### src/rtl/ps2_kbd_tx.sv
// Device-side PS/2 keyboard transmitter: queues {brk, code} entries and serialises
// them as 11-bit PS/2 frames, prefixing break entries with an F0 frame.
module ps2_kbd_tx #(
  parameter int HALF  = 4,
  parameter int GAP   = 8,
  parameter int DEPTH = 4
) (
  input  logic       clk,
  input  logic       reset,
  input  logic       in_valid,
  input  logic       in_brk,
  input  logic [7:0] in_code,
  output logic       in_ready,
  output logic       ps2_clk,
  output logic       ps2_data,
  output logic       busy,
  output logic       frame_done,
  output logic [1:0] dbg_state
);

  // Handshake: an entry transfers on a rising clk edge where in_valid && in_ready;
  // in_ready is registered and low only while the FIFO is full.

  localparam int PW = $clog2(DEPTH);
  localparam int CW = 16;
  localparam logic [CW-1:0] HALF_LAST = CW'(HALF - 1);
  localparam logic [CW-1:0] GAP_LAST  = CW'(GAP - 1);
  localparam logic [CW-1:0] GAP_PRE   = CW'(GAP - 2);
  localparam logic [PW:0]   FULL_CNT  = DEPTH[PW:0];

  typedef enum logic [1:0] {
    S_IDLE   = 2'd0,
    S_BIT_HI = 2'd1,
    S_BIT_LO = 2'd2,
    S_GAP    = 2'd3
  } state_t;

  state_t        state_q;
  logic [CW-1:0] cnt_q;
  logic [3:0]    idx_q;
  logic [10:0]   frame_q;
  logic          pend_q;
  logic [7:0]    pend_code_q;
  logic          ps2_clk_q, ps2_data_q, busy_q, frame_done_q, in_ready_q;

  logic [8:0]    mem_q [DEPTH];
  logic [PW-1:0] wr_ptr_q, rd_ptr_q;
  logic [PW:0]   count_q, count_d;
  logic          push, pop, end_frame;
  logic [8:0]    head;

  function automatic logic [10:0] mk_frame(input logic [7:0] b);
    return {1'b1, ~^b, b, 1'b0};
  endfunction

  assign head = mem_q[rd_ptr_q];

  always_comb begin
    push    = in_valid && in_ready_q;
    pop     = (state_q == S_IDLE) && (count_q != '0);
    count_d = count_q;
    if (push && !pop) begin
      count_d = count_q + 1'b1;
    end else if (!push && pop) begin
      count_d = count_q - 1'b1;
    end
  end

  // With GAP == 0 the frame ends directly on the last low half of the stop bit.
  always_comb begin
    end_frame = 1'b0;
    if (state_q == S_GAP && cnt_q == GAP_LAST) begin
      end_frame = 1'b1;
    end else if (GAP == 0 && state_q == S_BIT_LO && idx_q == 4'd10 && cnt_q == HALF_LAST) begin
      end_frame = 1'b1;
    end
  end

  always_ff @(posedge clk) begin
    if (push) begin
      mem_q[wr_ptr_q] <= {in_brk, in_code};
    end
  end

  always_ff @(posedge clk or posedge reset) begin
    if (reset) begin
      wr_ptr_q   <= '0;
      rd_ptr_q   <= '0;
      count_q    <= '0;
      in_ready_q <= 1'b1;
    end else begin
      if (push) wr_ptr_q <= wr_ptr_q + 1'b1;
      if (pop)  rd_ptr_q <= rd_ptr_q + 1'b1;
      count_q    <= count_d;
      in_ready_q <= (count_d != FULL_CNT);
    end
  end

  always_ff @(posedge clk or posedge reset) begin
    if (reset) begin
      state_q      <= S_IDLE;
      cnt_q        <= '0;
      idx_q        <= '0;
      frame_q      <= '1;
      pend_q       <= 1'b0;
      pend_code_q  <= '0;
      ps2_clk_q    <= 1'b1;
      ps2_data_q   <= 1'b1;
      busy_q       <= 1'b0;
      frame_done_q <= 1'b0;
    end else begin
      frame_done_q <= 1'b0;
      busy_q       <= (state_q != S_IDLE) || (count_d != '0);
      if (end_frame) begin
        cnt_q        <= '0;
        idx_q        <= '0;
        ps2_clk_q    <= 1'b1;
        frame_done_q <= (GAP == 0);
        if (pend_q) begin
          frame_q    <= mk_frame(pend_code_q);
          pend_q     <= 1'b0;
          ps2_data_q <= 1'b0;
          state_q    <= S_BIT_HI;
        end else begin
          ps2_data_q <= 1'b1;
          state_q    <= S_IDLE;
          busy_q     <= (count_d != '0);
        end
      end else begin
        unique case (state_q)
          S_IDLE: begin
            if (pop) begin
              frame_q     <= mk_frame(head[8] ? 8'hF0 : head[7:0]);
              pend_q      <= head[8];
              pend_code_q <= head[7:0];
              idx_q       <= '0;
              cnt_q       <= '0;
              ps2_clk_q   <= 1'b1;
              ps2_data_q  <= 1'b0;
              busy_q      <= 1'b1;
              state_q     <= S_BIT_HI;
            end
          end
          S_BIT_HI: begin
            if (cnt_q == HALF_LAST) begin
              cnt_q     <= '0;
              ps2_clk_q <= 1'b0;
              state_q   <= S_BIT_LO;
            end else begin
              cnt_q <= cnt_q + 1'b1;
            end
          end
          S_BIT_LO: begin
            if (cnt_q == HALF_LAST) begin
              cnt_q     <= '0;
              ps2_clk_q <= 1'b1;
              if (idx_q == 4'd10) begin
                ps2_data_q   <= 1'b1;
                frame_done_q <= (GAP == 1);
                state_q      <= S_GAP;
              end else begin
                idx_q      <= idx_q + 4'd1;
                ps2_data_q <= frame_q[idx_q + 4'd1];
                state_q    <= S_BIT_HI;
              end
            end else begin
              cnt_q <= cnt_q + 1'b1;
            end
          end
          S_GAP: begin
            cnt_q        <= cnt_q + 1'b1;
            frame_done_q <= (cnt_q == GAP_PRE);
          end
          default: state_q <= S_IDLE;
        endcase
      end
    end
  end

  assign in_ready   = in_ready_q;
  assign ps2_clk    = ps2_clk_q;
  assign ps2_data   = ps2_data_q;
  assign busy       = busy_q;
  assign frame_done = frame_done_q;
  assign dbg_state  = state_q;

endmodule
### config.mk
export PLATFORM = ihp-sg13g2
export DESIGN_NAME = ps2_kbd_tx
export DESIGN_NICKNAME = d
export VERILOG_FILES = /design/src/rtl/ps2_kbd_tx.sv
export SDC_FILE = /design/constraint.sdc
export NUM_CORES = 1
export LEC_CHECK = 0
export BUFFER_PORTS_ARGS = -buffer_cell sg13g2_buf_4
export CORE_MARGIN = 25
export CORE_UTILIZATION = 40
export CTS_CLUSTER_SIZE = 6
export DETAILED_ROUTE_END_ITERATION = 6
export HOLD_SLACK_MARGIN = 0.03
export PLACE_DENSITY_LB_ADDON = 0.12
export SLEW_MARGIN = 20
export SYNTH_ARGS = -nofsm -noshare
export SYNTH_HDL_FRONTEND = slang
export SYNTH_SLANG_ARGS = --single-unit
### constraint.sdc
create_clock -name clk -period 1.5 [get_ports clk]
set_clock_uncertainty 0.1 [all_clocks]
set_input_delay 0.225 -clock clk [delete_from_list [all_inputs] [get_ports clk]]
set_output_delay 0.225 -clock clk [all_outputs]
set_load 0.05 [all_outputs]
==> impl_metrics.toml, run 1 <==
[worst_hold_path]
hp-start = "in_valid"
hp-class = "input pin to flop"
min_to = "wr_ptr_q[1]"
whs_path_depth = 4

[setup_path]
rrSetupSlack_ps = 80
required_ps = 1570
critPathMaxFanout = 5
worst_r2r_path_depth = 9
cp.arrival_ps = 1490
rr_endpoint = "cnt_q[14]"
start_kind = "flop"
cp_slowest_stage_delay_ps = 190
r2r-start = "cnt_q[4]"
critPathCaptureType = "flop"
crit_type = "flop to flop"
critPathSlowestCell = "dfrbpq_1"
crit_chain = "buf_1 -> and3_1 -> nand4_1 -> buf_2 -> nor4_2 -> buf_1 -> nand3_1 -> nand3_1 -> o21ai_1"

[floorplanning]
std_cell_rows = 37
initial_core_util = 0.410
fp.coreArea_sq_um = 19900
n_tap_cell = 0
dieWidth_um = 193
die_area_sq_um = 37100
io_pins = 19
die_h_um = 193

[routing]
wirelength_um = 12800
wl_metal3_um = 5850
drc = 0
wl_per_cell_um = 23.5
wl_metal4_um = 282
wl_metal2_um = 6640
first_pass_iters = 4
drt_iter0_drc = 133
vias = 3146
highest_layer = "Metal5"
viasPerCell = 5.79
ant_nets = 0

[outcome]
status = "complete, but fails checks"
violations = "max-fanout violations"

[synthesis]
synth_cell_types = 33
synth_commonest_cells = "dfrbpq_1, mux2_1, o21ai_1"
syn_inst = 416
syn_area_sq_um = 8140
synth_top_cells_by_area = "dfrbpq_1, mux2_1, mux4_1, o21ai_1, xnor2_1"
ys_warn_count = 1
yosysTopAreaCell = "dfrbpq_1"
avgSynthCellArea_sq_um = 19.6
yosysMostFrequentCell = "dfrbpq_1"
ys_ff_latch = 89
synthDominantCellAreaShare = 0.535
synthFlopType = "dfrbpq_1"
ys_seq_area_frac = 0.535

[timing]
fin_crit_sh = 0.946
drv_fanout = 1
max_freq_ghz = 0.705
slew_viol_final = 0
finalCriticalPeriod_ps = 1420
hold_slack_ps = 154
relSlewSlack = 0.864
hold_viol = 0
worst_slew_pin_slew_ps = 341
fin_tns_setup_ps = 0
setup_viol = 0
setup_ws_ps = 81.7
rsz0062_at_grt = "yes"

[layout]
layout-drive-gt1-share = 0.127
design_area_sq_um = 9990
area_growth_pct = 22.7
final_cells = 543
fin_nets = 542
utilization = 0.503
n_antenna_cell = 0

[clock_tree]
cts_tree = "done"
htreeDepth = 4
clk_latency_ps = 300
cts_buffers = 17
cts_sinks = 89
ctsLongestPathBuffers = 2
cts_root_buf = "buf_8"
path_clk_slew_ps = 30

[grt]
grt_pass1_wl_um = 21400
grt_util_all_layers = 0.0502
grt_max_degree = 17
antenna_found_initial = 0
grt_overflow_total = 0
first_global_vias = 3433

[pwr]
power.density_nw_per_um2 = 1080
power_mw = 10.8
p_leak_nw = 688
ir_drop_v = 0.0221

[run]
max_cap_violations = 0

[placement]
hpwl_um = 9530
place_inst = 500
dpl_worst_slack_ps = 28.9
placed_cell_area_sq_um = 8940
port_buffers = 18
gp_congestion = 0.473
## placed cells by master (no fill, tap or decap), types with 4 or more instances in the layout
cell type / synthesis / routed
nand2_1: 28 / 28
buf_16: 0 / 16
tiehi: 1 / 36
nor3_1: 19 / 18
nand3_1: 14 / 14
a22oi_1: 6 / 6
a21oi_1: 21 / 21
inv_1: 15 / 22
nand4_1: 5 / 5
buf_4: 1 / 21
buf_2: 6 / 16
a21o_1: 5 / 5
mux4_1: 9 / 9
and2_1: 7 / 7
mux2_1: 53 / 53
dlygate4sd3_1: 0 / 9
o21ai_1: 33 / 33
nand2b_1: 4 / 4
nor2b_1: 5 / 5
nor2_1: 32 / 32
xnor2_1: 20 / 20
buf_1: 17 / 44
nor4_2: 2 / 4
dfrbpq_1: 89 / 87
buf_8: 3 / 6
or2_1: 6 / 6
## layout make-up
type,instances,area [sq um]
fillers,1111,9880
flip-flops and latches,89,4360
multi-input cells,283,3450
repair buffers,87,976
clock buffers,25,807
tie cells,36,261
inverters,16,88.9
clock inverters,7,38.1
## timing repair
action,in CTS,in global routing
setup buffers,0,2
endpoints found under the hold margin,33,0
resized for setup,0,7
hold buffers,9,0
endpoints found under the setup margin,0,21
## power by group
group	switching, mW	internal [mW]	total (mW)
clock	0.752	1.67	2.42
sequential	0.361	4.53	4.89
combinational	1.67	1.83	3.50
## flip-flops by register name, summed over array words and instances (netlist names), 2 cells and up
name         cells
idx_q            4
mem_q           36
wr_ptr_q         2
rd_ptr_q         2
cnt_q           16
dbg_state        2
count_q          3
pend_code_q      8
frame_q         10
## logic make-up (layout without fill, tap and decap cells)
group	after synthesis	in the layout	share of synthesized area
AND/OR/NAND/NOR	134	134	0.145
XOR/XNOR	22	22	0.0392
buffers and inverters	43	135	0.0432
multiplexers	62	62	0.160
flip-flops	89	89	0.535
AO/OA/AOI/OAI	65	65	0.0759
other	1	36	0.000891
## worst max-delay path by stage
stage               slack (ps)          from         end  cells after the start
CTS                         20      cnt_q[4]  frame_q[1]                      9
detailed placement          30      cnt_q[4]    ps2_data                      7
finish                      80      cnt_q[4]   cnt_q[14]                      9
global placement            70      cnt_q[4]  frame_q[1]                      9
floorplan                    1  dbg_state[0]   cnt_q[15]                      8
global route               -50      cnt_q[4]   cnt_q[13]                      9
## layer usage
metal,vias to the layer above,global-route usage
Metal1,1739,-
Metal2,1370,0.121
Metal3,35,0.0834
Metal4,2,0
Metal5,-,0
## critical path, delay by kind of cell, from the launching register on
| kind | cells | cell delay [ps] |
|---|---|---|
| and+or+nand+nor | 5 | 580 |
| buffers and inverters | 3 | 380 |
| AOI/OAI and AO/OA | 1 | 50 |
| DFF | 1 | 190 |
No activity file was read; power rests on OpenSTA's default activity.
==> inputs of run 2 (changes only) <==
--- a/config.mk
+++ b/config.mk
@@ -6,8 +6,10 @@
 export NUM_CORES = 1
 export LEC_CHECK = 0
 export BUFFER_PORTS_ARGS = -buffer_cell sg13g2_buf_4
+export CELL_PAD_IN_SITES_DETAIL_PLACEMENT = 2
+export CELL_PAD_IN_SITES_GLOBAL_PLACEMENT = 2
 export CORE_MARGIN = 25
-export CORE_UTILIZATION = 40
+export CORE_UTILIZATION = 39
 export CTS_CLUSTER_SIZE = 6
 export DETAILED_ROUTE_END_ITERATION = 6
 export HOLD_SLACK_MARGIN = 0.03
==> impl_metrics.toml, run 2 (same netlist as run 1, synthesis figures left out) <==
[pwr]
power.density_nw_per_um2 = 1090
power_frac_comb = 0.329
p_switching_mw = 2.89
ir_drop_v = 0.0139
p_leak_nw = 689
p_clk_frac = 0.218
p_seq_frac = 0.453
swShare = 0.266
p_int_mw = 7.99

[layout]
mostFrequentLayoutCells = "dfrbpq_1, mux2_1, buf_1"
largest_register = "mem_q"
area_growth_pct = 22.2
final_common_cell = "dfrbpq_1"
largest_register_ffs = 36
fillers = 1238
fin_nets = 543
utilization = 0.494
reg.largest.list = "mem_q: 36 flops, cnt_q: 16 flops, frame_q: 10 flops"
layout-drive-gt1-share = 0.127
n_antenna_cell = 0

[clock_tree]
cts_tree = "done"
cts_setup_buffers = 0
path_clk_slew_ps = 30
cts_sinks = 89
cts_root_buf = "buf_8"
ctsLongestPathBuffers = 2
htreeDepth = 4
cts_buffers = 17
clk_latency_ps = 300

[timing]
relSlewSlack = 0.891
hold_viol = 0
setup_viol = 0
drv_fanout = 1
max_freq_ghz = 0.716
rsz0062_at_grt = "no"
slew_viol_final = 0
setup_ws_ps = 104
finalCriticalPeriod_ps = 1400
fin_crit_sh = 0.931
worst_slew_pin_slew_ps = 274

[setup_path]
required_ps = 1580
critPathMaxFanout = 7
crit_type = "flop to flop"
worst_r2r_path_depth = 9
rrSetupSlack_ps = 100
start_kind = "flop"
cp.arrival_ps = 1480
rr_endpoint = "frame_q[5]"
critPathCaptureType = "flop"
r2r-start = "cnt_q[7]"

[grt]
grt_util_all_layers = 0.0547
grt_max_degree = 17
grt_pass1_wl_um = 24300
first_global_vias = 3661
antenna_found_initial = 0
grt_overflow_total = 0

[outcome]
status = "complete, but fails checks"
violations = "max-fanout violations"

[floorplanning]
die_h_um = 195
fp.coreArea_sq_um = 20100
std_cell_rows = 37
die_area_sq_um = 37800
initial_core_util = 0.404
n_tap_cell = 0
dieWidth_um = 195
io_pins = 19

[placement]
gp_congestion = 0.456
dpl_worst_slack_ps = -6.55
hpwl_um = 11600
port_buffers = 18

[worst_hold_path]
min_to = "mem_q[0][4]"
hp-start = "in_code[4]"
hp-class = "input pin to flop"
whs_path_depth = 2

[routing]
viasPerCell = 6.13
first_pass_iters = 4
drc = 0
wirelength_um = 15000
drt_iter0_drc = 171
wl_per_cell_um = 28.0
vias = 3288
ant_nets = 0

[run]
max_cap_violations = 0
run 2: cell types whose count changed in the layout (fill, tap and decap cells not counted):
cell,delta
buf_1,-2
nor2_2,+1
nor3_2,+2
nor2_1,-1
buf_2,-5
buf_8,+1
nor3_1,-2
dlygate4sd3_1,-1
run 2: timing repair:
| item | CTS | global route |
|---|---|---|
| endpoints found under the setup margin | 4 | 17 |
| hold endpoints to repair | 26 | 0 |
| hold buffers | 8 | 0 |
| resized for setup | 3 | 7 |
| gates cloned | 0 | 0 |
| pin swaps | 0 | 5 |
run 2: power by group through the flow:
stage	combinational (mW)	sequential (mW)	clock, mW
floorplan	2.73	4.86	0
global placement	3.47	4.95	0
CTS	3.63	4.95	2.41
global route	3.99	5.03	2.50
detailed placement	3.59	4.98	0
finish	3.58	4.93	2.37
run 2: critical path, stage by stage (launching register included):
cell	delay [ps]
dfrbpq_1	180
nor4_2	180
nand4_1	140
buf_2	140
nor2_2	80
buf_4	130
buf_2	110
nor2_1	40
a21oi_1	80
mux2_1	100
run 2: per-stage QoR:
stage,std cells,power (mW),hold WS (ps),setup TNS (ps),instance area [sq um]
5_1_grt,536,11.5,31.0,0,9960
6_report,536,10.9,42.7,0,9960
2_1_floorplan,451,7.58,162,0,8400
3_3_place_gp,504,8.42,176,-11.2,8980
3_5_place_dp,504,8.57,188,-12.8,8980
4_1_cts,536,11.0,30.9,0,9930
run 2: layout make-up:
cell class | count | area, sq um | area share
Clock buffer | 17 | 749 | 0.0753
Clock inverter | 7 | 38.1 | 0.00383
Inverter | 16 | 88.9 | 0.00893
Multi-Input combinational cell | 283 | 3470 | 0.349
Sequential cell | 89 | 4360 | 0.438
Tie cell | 36 | 261 | 0.0262
Timing Repair Buffer | 88 | 982 | 0.0986
run 2: layer usage:
layer | global-route usage | part of all wire | wire length [um] | vias up
Metal5 | 0 | 0 | 0 | -
Metal4 | 0 | 0.0072 | 108 | 0
Metal3 | 0.0847 | 0.43 | 6440 | 15
Metal2 | 0.140 | 0.56 | 8480 | 1539
Metal1 | - | - | - | 1734
run 2: worst max path at each step:
| stage | startpoint | to | slack [ps] | cells past startpoint |
|---|---|---|---|---|
| finish | cnt_q[7] | frame_q[5] | 100 | 9 |
| global route | cnt_q[7] | frame_q[5] | 2 | 9 |
| CTS | cnt_q[4] | cnt_q[14] | 20 | 8 |
| detailed placement | cnt_q[11] | ps2_data | -7 | 7 |
| global placement | cnt_q[11] | ps2_data | -10 | 7 |
| floorplan | dbg_state[0] | cnt_q[15] | 1 | 8 |
==> inputs of run 3 (changes only) <==
--- a/config.mk
+++ b/config.mk
@@ -8,6 +8,7 @@
 export BUFFER_PORTS_ARGS = -buffer_cell sg13g2_buf_4
 export CELL_PAD_IN_SITES_DETAIL_PLACEMENT = 2
 export CELL_PAD_IN_SITES_GLOBAL_PLACEMENT = 2
+export CORE_ASPECT_RATIO = 0.7
 export CORE_MARGIN = 25
 export CORE_UTILIZATION = 39
 export CTS_CLUSTER_SIZE = 6
==> impl_metrics.toml, run 3 (same netlist as run 1, synthesis figures left out) <==
[layout]
largest_register = "mem_q"
fin_nets = 548
n_antenna_cell = 0
largest_register_ffs = 36
reg.largest.list = "mem_q: 36 flops, cnt_q: 16 flops, frame_q: 10 flops"
final_common_cell = "dfrbpq_1"
utilization = 0.494
multi_input_area_sq_um = 3450
area_growth_pct = 22.2
regArea_sq_um = 4360
layout-drive-gt1-share = 0.124
mostFrequentLayoutCells = "dfrbpq_1, mux2_1, buf_1"
fillers = 1233

[timing]
slew_viol_final = 0
max_freq_ghz = 0.699
fin_crit_sh = 0.953
finalCriticalPeriod_ps = 1430
fin_tns_setup_ps = 0
hold_viol = 0
worst_slew_pin_slew_ps = 233
setup_viol = 0
rsz0062_at_grt = "no"
relSlewSlack = 0.907
drv_fanout = 1

[setup_path]
crit_type = "flop to flop"
critPathMaxFanout = 4
r2r-start = "cnt_q[5]"
required_ps = 1570
critPathCaptureType = "flop"
start_kind = "flop"
cp.arrival_ps = 1500
crit_start = "cnt_q[5]"

[outcome]
violations = "max-fanout violations"
status = "complete, but fails checks"

[routing]
drc = 0
ant_nets = 0
first_pass_iters = 4
vias = 3307
drt_iter0_drc = 112
viasPerCell = 6.11
wl_per_cell_um = 30.0
wirelength_um = 16200

[grt]
grt_util_all_layers = 0.0599
grt_overflow_total = 0
first_global_vias = 3736
antenna_found_initial = 0
grt_max_degree = 17
grt_pass1_wl_um = 25800

[floorplanning]
n_tap_cell = 0
dieWidth_um = 223
std_cell_rows = 31
fp.coreArea_sq_um = 20100
die_area_sq_um = 38100
initial_core_util = 0.404
die_h_um = 171
io_pins = 19

[pwr]
p_int_mw = 7.99
power_frac_comb = 0.333
p_clk_frac = 0.215
ir_drop_v = 0.0141
p_leak_nw = 692
swShare = 0.269
p_seq_frac = 0.452
power.density_nw_per_um2 = 1100
p_switching_mw = 2.95

[worst_hold_path]
hp-start = "in_code[7]"
hp-class = "input pin to flop"

[clock_tree]
htreeDepth = 4
cts_tree = "done"
cts_sinks = 89
cts_root_buf = "buf_8"
cts_buffers = 17
path_clk_slew_ps = 30
clk_latency_ps = 300
ctsLongestPathBuffers = 2

[placement]
port_buffers = 18
gp_congestion = 0.439
hpwl_um = 12200

[run]
max_cap_violations = 0
[run 3: path summary, 6_finish.rpt]
| kind | slack [ps] | depth (start not counted) | endpoint |
|---|---|---|---|
| min in group asynchronous | 230 | 2 | wr_ptr_q[1] |
| max in group asynchronous | 730 | 4 | pend_code_q[0] |
| setup / recovery | 70 | 7 | ps2_data |
| hold / removal | 40 | 2 | mem_q[3][7] |
| hold reg to reg | 200 | 2 | ps2_clk |
| setup reg to reg | 70 | 7 | ps2_data |
[run 3: critical path: stages, from the launching register on]
cell,delay (ps)
dfrbpq_1,210
nor4_2,170
nand4_1,150
buf_2,130
nor4_2,210
nor3_2,80
or3_1,150
o21ai_1,80
[run 3: layer usage]
metal	part of all wire	global-route usage	vias to the layer above	wire length (um)
Metal4	0.0029	0	0	47
Metal2	0.55	0.151	1544	8980
Metal5	0	0	-	0
Metal3	0.44	0.0952	16	7180
Metal1	-	-	1747	-
[run 3: layout make-up]
cell class,count,share of cell area
Sequential cell,89,0.438
Clock buffer,17,0.0753
Multi-Input combinational cell,283,0.347
Timing Repair Buffer,93,0.100
Clock inverter,7,0.00383
Inverter,16,0.00893
Tie cell,36,0.0262
[run 3: stage by stage]
stage | area, sq um | worst slack (ps) | power, mW | std cells | hold WS [ps]
global placement | 9000 | 41.1 | 8.45 | 507 | 181
finish | 9960 | 70.3 | 10.9 | 541 | 44.1
detailed placement | 9000 | -20.9 | 8.60 | 507 | 191
global route | 9960 | 8.04 | 11.6 | 541 | 30.6
floorplan | 8400 | 1.40 | 7.58 | 451 | 162
CTS | 9920 | 42.9 | 11.0 | 538 | 34.2
[run 3: repair_timing]
action / in CTS / in global routing
pin swaps: 0 / 3
endpoints found under the setup margin: 2 / 15
resized for setup: 2 / 3
hold buffers: 7 / 0
hold endpoints to repair: 15 / 0
setup buffers: 0 / 3
cloned: 0 / 0
[run 3: power by group through the flow]
stage               clock [mW]  combinational [mW]  sequential [mW]
global route              2.49                4.06             5.04
global placement             0                3.50             4.95
detailed placement           0                3.62             4.97
CTS                       2.39                3.69             4.96
floorplan                    0                2.73             4.86
finish                    2.35                3.64             4.94
